### src/rtl/dma_hostrd_csr_responder.sv
// Host-read DMA dispatcher CSR block: DFH, descriptor staging,
// show-ahead command FIFO, IRQ and mover beat counters.
module dma_hostrd_csr_responder #(
  parameter int CMDQ_DEPTH            = 16,
  parameter int CMDQ_USEDW_WIDTH      = 8,
  parameter int HOST_MEM_ADDR_WIDTH   = 48,
  parameter int DEVICE_MEM_ADDR_WIDTH = 35,
  parameter int XFER_SIZE_WIDTH       = 40
) (
  input  logic                             clk,
  input  logic                             reset_n,
  input  logic [7:0]                       mmio_address,
  input  logic                             mmio_write,
  input  logic                             mmio_read,
  input  logic [63:0]                      mmio_writedata,
  input  logic [7:0]                       mmio_byteenable,
  output logic [63:0]                      mmio_readdata,
  output logic                             mmio_readdatavalid,
  output logic                             mmio_waitrequest,
  output logic                             cmd_valid,
  input  logic                             cmd_ready,
  output logic [HOST_MEM_ADDR_WIDTH-1:0]   cmd_src,
  output logic [DEVICE_MEM_ADDR_WIDTH-1:0] cmd_dst,
  output logic [XFER_SIZE_WIDTH-1:0]       cmd_len,
  input  logic                             mover_busy,
  input  logic                             mover_done,
  input  logic                             mover_burst_pulse,
  input  logic [6:0]                       mover_burstcount,
  input  logic                             mover_rdvalid,
  input  logic                             mover_wrbeat,
  output logic                             mover_sclr,
  output logic                             irq
);

  localparam int AW = $clog2(CMDQ_DEPTH);
  localparam int HW = HOST_MEM_ADDR_WIDTH;
  localparam int DW = DEVICE_MEM_ADDR_WIDTH;
  localparam int XW = XFER_SIZE_WIDTH;

  typedef struct packed {
    logic [HW-1:0] src;
    logic [DW-1:0] dst;
    logic [XW-1:0] len;
  } desc_t;

  desc_t         mem [CMDQ_DEPTH];
  desc_t         head;
  logic [AW:0]   wr_ptr;
  logic [AW:0]   rd_ptr;
  logic [AW:0]   used;
  logic [HW-1:0] src_q;
  logic [DW-1:0] dst_q;
  logic [63:0]   scratch_q;
  logic [63:0]   brst_q;
  logic [63:0]   rdv_q;
  logic [63:0]   wrb_q;
  logic [31:0]   done_q;
  logic          ovf_q;
  logic          full;
  logic          empty;
  logic          wr_ok;
  logic          wr_cfg;
  logic          wr_len;
  logic          sclr;
  logic          clr_irq;
  logic          irq_set;
  logic          push;
  logic          pop;
  logic [63:0]   rd_data;

  assign wr_ok   = mmio_write && (mmio_byteenable == 8'hFF);
  assign wr_cfg  = wr_ok && (mmio_address == 8'h15);
  assign wr_len  = wr_ok && (mmio_address == 8'h12);
  assign sclr    = wr_cfg && mmio_writedata[0];
  assign clr_irq = wr_cfg && mmio_writedata[1];

  assign used    = wr_ptr - rd_ptr;
  assign full    = (used == (AW+1)'(CMDQ_DEPTH));
  assign empty   = (used == '0);
  assign push    = wr_len && !full;
  assign pop     = cmd_valid && cmd_ready;
  // a mover completion with nothing left queued means the batch is done
  assign irq_set = mover_done && empty && !pop;

  assign mmio_waitrequest = 1'b0;
  assign cmd_valid = !empty;
  assign head      = mem[rd_ptr[AW-1:0]];
  assign cmd_src   = head.src;
  assign cmd_dst   = head.dst;
  assign cmd_len   = head.len;

  always_ff @(posedge clk) begin
    if (push)
      mem[wr_ptr[AW-1:0]] <= {src_q, dst_q, mmio_writedata[XW-1:0]};
  end

  always_comb begin
    rd_data = 64'h0BAD_0ADD_0BAD_0ADD;
    case (mmio_address)
      8'h00: rd_data = 64'h2000_0000_0800_0000;
      8'h01: rd_data = 64'h575F_BAB5_B61A_8DAE;
      8'h02: rd_data = 64'hBC24_AD4F_8738_F840;
      8'h03: rd_data = 64'h0000_0000_0001_0000;
      8'h05: rd_data = scratch_q;
      8'h10: rd_data = 64'(src_q);
      8'h11: rd_data = 64'(dst_q);
      8'h12: rd_data = '0;
      8'h13: begin
        rd_data = '0;
        rd_data[CMDQ_USEDW_WIDTH-1:0] = CMDQ_USEDW_WIDTH'(used);
        rd_data[8]  = full;
        rd_data[9]  = empty;
        rd_data[10] = ovf_q;
      end
      8'h14: rd_data = '0;
      8'h15: rd_data = '0;
      8'h16: rd_data = {61'h0, irq, 1'b0, mover_busy | !empty};
      8'h17: rd_data = brst_q;
      8'h18: rd_data = rdv_q;
      8'h19: rd_data = '0;
      8'h1A: rd_data = wrb_q;
      8'h1B: rd_data = 64'(done_q);
      default: ;
    endcase
  end

  always_ff @(posedge clk or negedge reset_n) begin
    if (!reset_n) begin
      wr_ptr             <= '0;
      rd_ptr             <= '0;
      src_q              <= '0;
      dst_q              <= '0;
      scratch_q          <= '0;
      brst_q             <= '0;
      rdv_q              <= '0;
      wrb_q              <= '0;
      done_q             <= '0;
      ovf_q              <= 1'b0;
      irq                <= 1'b0;
      mover_sclr         <= 1'b0;
      mmio_readdatavalid <= 1'b0;
      mmio_readdata      <= '0;
    end else begin
      if (wr_ok && mmio_address == 8'h10) src_q <= mmio_writedata[HW-1:0];
      if (wr_ok && mmio_address == 8'h11) dst_q <= mmio_writedata[DW-1:0];
      if (wr_ok && mmio_address == 8'h05) scratch_q <= mmio_writedata;
      if (sclr) begin
        wr_ptr <= '0;
        rd_ptr <= '0;
        ovf_q  <= 1'b0;
        brst_q <= '0;
        rdv_q  <= '0;
        wrb_q  <= '0;
      end else begin
        if (push) wr_ptr <= wr_ptr + 1'b1;
        if (pop) rd_ptr <= rd_ptr + 1'b1;
        if (wr_len && full) ovf_q <= 1'b1;
        if (mover_burst_pulse) brst_q <= brst_q + 64'(mover_burstcount);
        if (mover_rdvalid) rdv_q <= rdv_q + 64'd1;
        if (mover_wrbeat) wrb_q <= wrb_q + 64'd1;
      end
      if (mover_done) done_q <= done_q + 32'd1;
      if (sclr) irq <= 1'b0;
      else if (irq_set) irq <= 1'b1;
      else if (clr_irq) irq <= 1'b0;
      mover_sclr         <= sclr;
      mmio_readdatavalid <= mmio_read;
      if (mmio_read) mmio_readdata <= rd_data;
    end
  end

endmodule

### config.mk
export PLATFORM = asap7
export DESIGN_NAME = dma_hostrd_csr_responder
export DESIGN_NICKNAME = d
export VERILOG_FILES = /design/src/rtl/dma_hostrd_csr_responder.sv
export SDC_FILE = /design/constraint.sdc
export NUM_CORES = 2
export LEC_CHECK = 0
export ABC_AREA = 1
export BUFFER_PORTS_ARGS = -buffer_cell BUFx2_ASAP7_75t_R
export CELL_PAD_IN_SITES_DETAIL_PLACEMENT = 2
export CELL_PAD_IN_SITES_GLOBAL_PLACEMENT = 2
export CORE_MARGIN = 0.75
export CORE_UTILIZATION = 45
export CORNER = TC
export DETAILED_ROUTE_END_ITERATION = 12
export MAX_ROUTING_LAYER = M5
export PLACE_DENSITY_LB_ADDON = 0.1
export SYNTH_ARGS = -nofsm -noshare
export SYNTH_HDL_FRONTEND = slang
export SYNTH_SLANG_ARGS = --single-unit
### constraint.sdc
# times in ps, capacitances in fF
create_clock -name clk -period 1000 [get_ports clk]
set_clock_uncertainty 10 [all_clocks]
set_input_delay 100 -clock clk [delete_from_list [all_inputs] [get_ports clk]]
set_output_delay 100 -clock clk [all_outputs]
set_load 2 [all_outputs]
==> run_results.csv <==
group,metric,value,unit
outcome,status,"finished with violations",
outcome,violations,"slew limit",
flow_run,drv_cap,0,
global_route,grt-ovfl-total,0,
critical_path,worstPathRequired,890,ps
floorplanning,design.core.area,3903,sq um
detailed_routing,drt_pass1_iterations,6,
cts,clk_pin_slew,19,ps
finish,area_growth,4.946,%
sta,fmax,1.153,GHz
detailed_routing,wl_m4,6.600,mm
floorplanning,rows,231,
sta,tightest_slew,461.9,ps
cts,cts_tree,"built",
cts,cts-root-buf,"BUFx16f",
critical_path,cp-end-kind,"output pin",
detailed_routing,drc,0,
global_route,grt_max_degree,129,
cts,cts_hold_buffers,104,
cts,cts_buffer_depth,4,
place,portBuffers,287,
pwr,power.density,4833,nW/um^2
finish,drive_above_1_share,13.75,%
detailed_routing,vias,133700,
critical_path,arrival,757,ps
place,place_hpwl,37.78,mm
yosys,async_flop_share,18.58,%
global_route,grt_pass1_vias,122000,
yosys,ys_types,48,
critical_path,worstPathMaxFanout,75,
pwr,leakage,1709,nW
sta,setup_slack,132.7,ps
finish,finalNetCount,13830,
floorplanning,die_h,64.11,um
yosys,ys_warn_count,1,
place,place_ws,213.5,ps
yosys,synthCells,13660,
detailed_routing,dr_wl_m3,30.57,mm
floorplanning,start_util,45.20,%
critical_path,worstSetupPathType,"reg -> out",
detailed_routing,wl_per_cell,4.203,um
yosys,synthFlopType,"DFFHQNx1",
detailed_routing,viasPerCell,9.204,
floorplanning,die-area,4110,sq um
critical_path,critPathLaunchType,"register",
finish,stdcell_count,14530,
sta,grt_setup_unrepaired,"false",
yosys,synth-seq-cells,2417,
detailed_routing,m2_length,22.81,mm
floorplanning,io_pins,289,
sta,period_needed,867.3,ps
detailed_routing,antenna_left,0,
cts,numCtsBuffers,146,
cts,cts.sinks,2417,
detailed_routing,drt_iter0_drc,2665,
cts,cts.htree.levels,4,
sta,slew_headroom,-44.33,%
finish,layout.cells.most_common_list,"AO21x1 (2,262), OAI21x1 (2,100), DFFHQNx1 (1,968)",
yosys,synth.cell_area,1764,sq um
yosys,ys_seq_area_share,42.18,%
sta,setup_tns,0,ps
yosys,syn_avg_cell_area,0.1291,sq um
floorplanning,dieWidth,64.11,um
sta,finalHoldViolCount,0,
sta,finalCritPeriodShare,86.73,%
place,gp_congestion,0.6971,
detailed_routing,finalWirelength,61.07,mm
cts,clkLatencyLatePin,130,ps
finish,layout_commonest_cell,"AO21x1",
sta,drv_slew,112,
global_route,grtUsageTotal,22.35,%
sta,setup_violations,0,
finish,antenna_cells,0,
pwr,vdd_drop_max,2616,uV
place,placedCellCount,14160,
hold_path,min_path_type,"in -> reg",
global_route,grt_first_pass_wirelength,84.49,mm
cts,cts_setup_buffers,0,
==> worst max-delay path: stages (launching register included) <==
cell and delay, ps:
DFFASRHQNx1 72, BUFx6f 58, NOR2x1 116, INVx4 92, BUFx6f 77, OA21x2 49
OA21x2 22, AO22x1 26, OAI22x1 17, BUFx2 35
==> cells in the mapped netlist, types with 2 or more instances <==
cell type / instances / area, sq um
AND2x2: 146 / 12.77
AND3x1: 307 / 26.86
AND3x4: 8 / 1.633
AND4x1: 87 / 8.879
AND5x1: 8 / 0.9331
AO21x1: 2262 / 197.9
AO221x1: 96 / 14.00
AO22x1: 11 / 1.443
AO32x1: 55 / 6.415
AOI211x1: 4 / 0.6998
AOI21x1: 88 / 10.26
AOI221x1: 34 / 6.940
AOI22x1: 78 / 11.37
BUFx12f: 7 / 1.837
BUFx2: 947 / 69.04
BUFx3: 111 / 9.710
BUFx4: 3 / 0.3062
BUFx4f: 60 / 6.998
BUFx6f: 23 / 3.353
DFFASRHQNx1: 449 / 170.2
DFFHQNx1: 1968 / 573.9
FAx1: 4 / 0.8165
INVx1: 1568 / 68.58
INVx2: 5 / 0.2916
NAND2x1: 614 / 53.71
NAND3x1: 65 / 10.42
NOR2x1: 1426 / 124.7
NOR3x1: 29 / 4.651
OA211x2: 288 / 33.59
OA21x2: 496 / 50.62
OA22x2: 8 / 1.166
OAI21x1: 2100 / 244.9
OAI22x1: 59 / 8.602
OR2x2: 14 / 1.225
OR3x1: 122 / 10.67
OR4x1: 58 / 5.919
OR5x1: 2 / 0.2333
XNOR2x2: 10 / 1.604
XOR2x2: 35 / 5.613
==> path summary, 6_finish.rpt <==
path | start | endpoint | slack, ps | cells after the start
max | rd_ptr[1] | cmd_dst[9] | 133 | 9
min | mover_busy | mmio_readdata[0] | 23 | 4
min reg2reg | brst_q[1] | brst_q[1] | 48 | 1
max reg2reg | rd_ptr[0] | mem[10][60] | 171 | 17
min in group asynchronous | reset_n | rd_ptr[4] | 43 | 5
max in group asynchronous | reset_n | src_q[5] | 782 | 6
==> metrics by stage <==
step | hold WS [ps] | util [%] | area [sq um] | power, mW
floorplan | 46.18 | - | 1784 | 5.381
global placement | 47.52 | 45.11 | 1761 | 6.133
detailed placement | 48.10 | 45.11 | 1761 | 6.150
CTS | 0.08549 | 47.38 | 1849 | 8.931
global route | 7.305 | 47.43 | 1851 | 9.148
finish | 23.13 | 47.43 | 1851 | 8.949
==> cell type report <==
cell class                      count  area (sq um)
Fill cell                       24260          2052
Multi-Input combinational cell   8521         859.9
Sequential cell                  2417         744.1
Clock buffer                      233         78.32
Inverter                         1573         69.37
Timing Repair Buffer              615         57.28
Tap cell                          695         20.27
Tie cell                          450         19.68
Clock inverter                     25         2.537
==> power by group <==
group	switching (mW)	total [mW]	internal (mW)
clock	1.10	2.85	1.75
sequential	0.0456	2.84	2.80
combinational	1.84	3.26	1.42
==> metal layers <==
layer / part of all wire, % / track usage, %
M7: 0 / -
M4: 11 / 4.914
M5: 1.8 / 1.950
M3: 50 / 36.87
M6: 0 / -
M2: 37 / 39.54
==> flip-flops by register name, indices dropped and copies added, names as in the netlist <==
| signal | flops |
|---|---|
| mmio_readdata | 64 |
| rd_ptr | 5 |
| dst_q | 35 |
| wr_ptr | 5 |
| rdv_q | 64 |
| done_q | 32 |
| mmio_readdatavalid | 1 |
| src_q | 48 |
| mover_sclr | 1 |
| scratch_q | 64 |
| brst_q | 64 |
| wrb_q | 64 |
| irq | 1 |
| ovf_q | 1 |
| mem | 1968 |
==> kinds of logic after synthesis <==
logic type	share of synthesized area, %
flops	42.18
fa+ha+maj	0.05372
compound gates	33.34
other cells	0.004959
buf+inv	9.076
simple gates	14.92
xor+xnor	0.4289
Power figures use the tool's default switching activity.
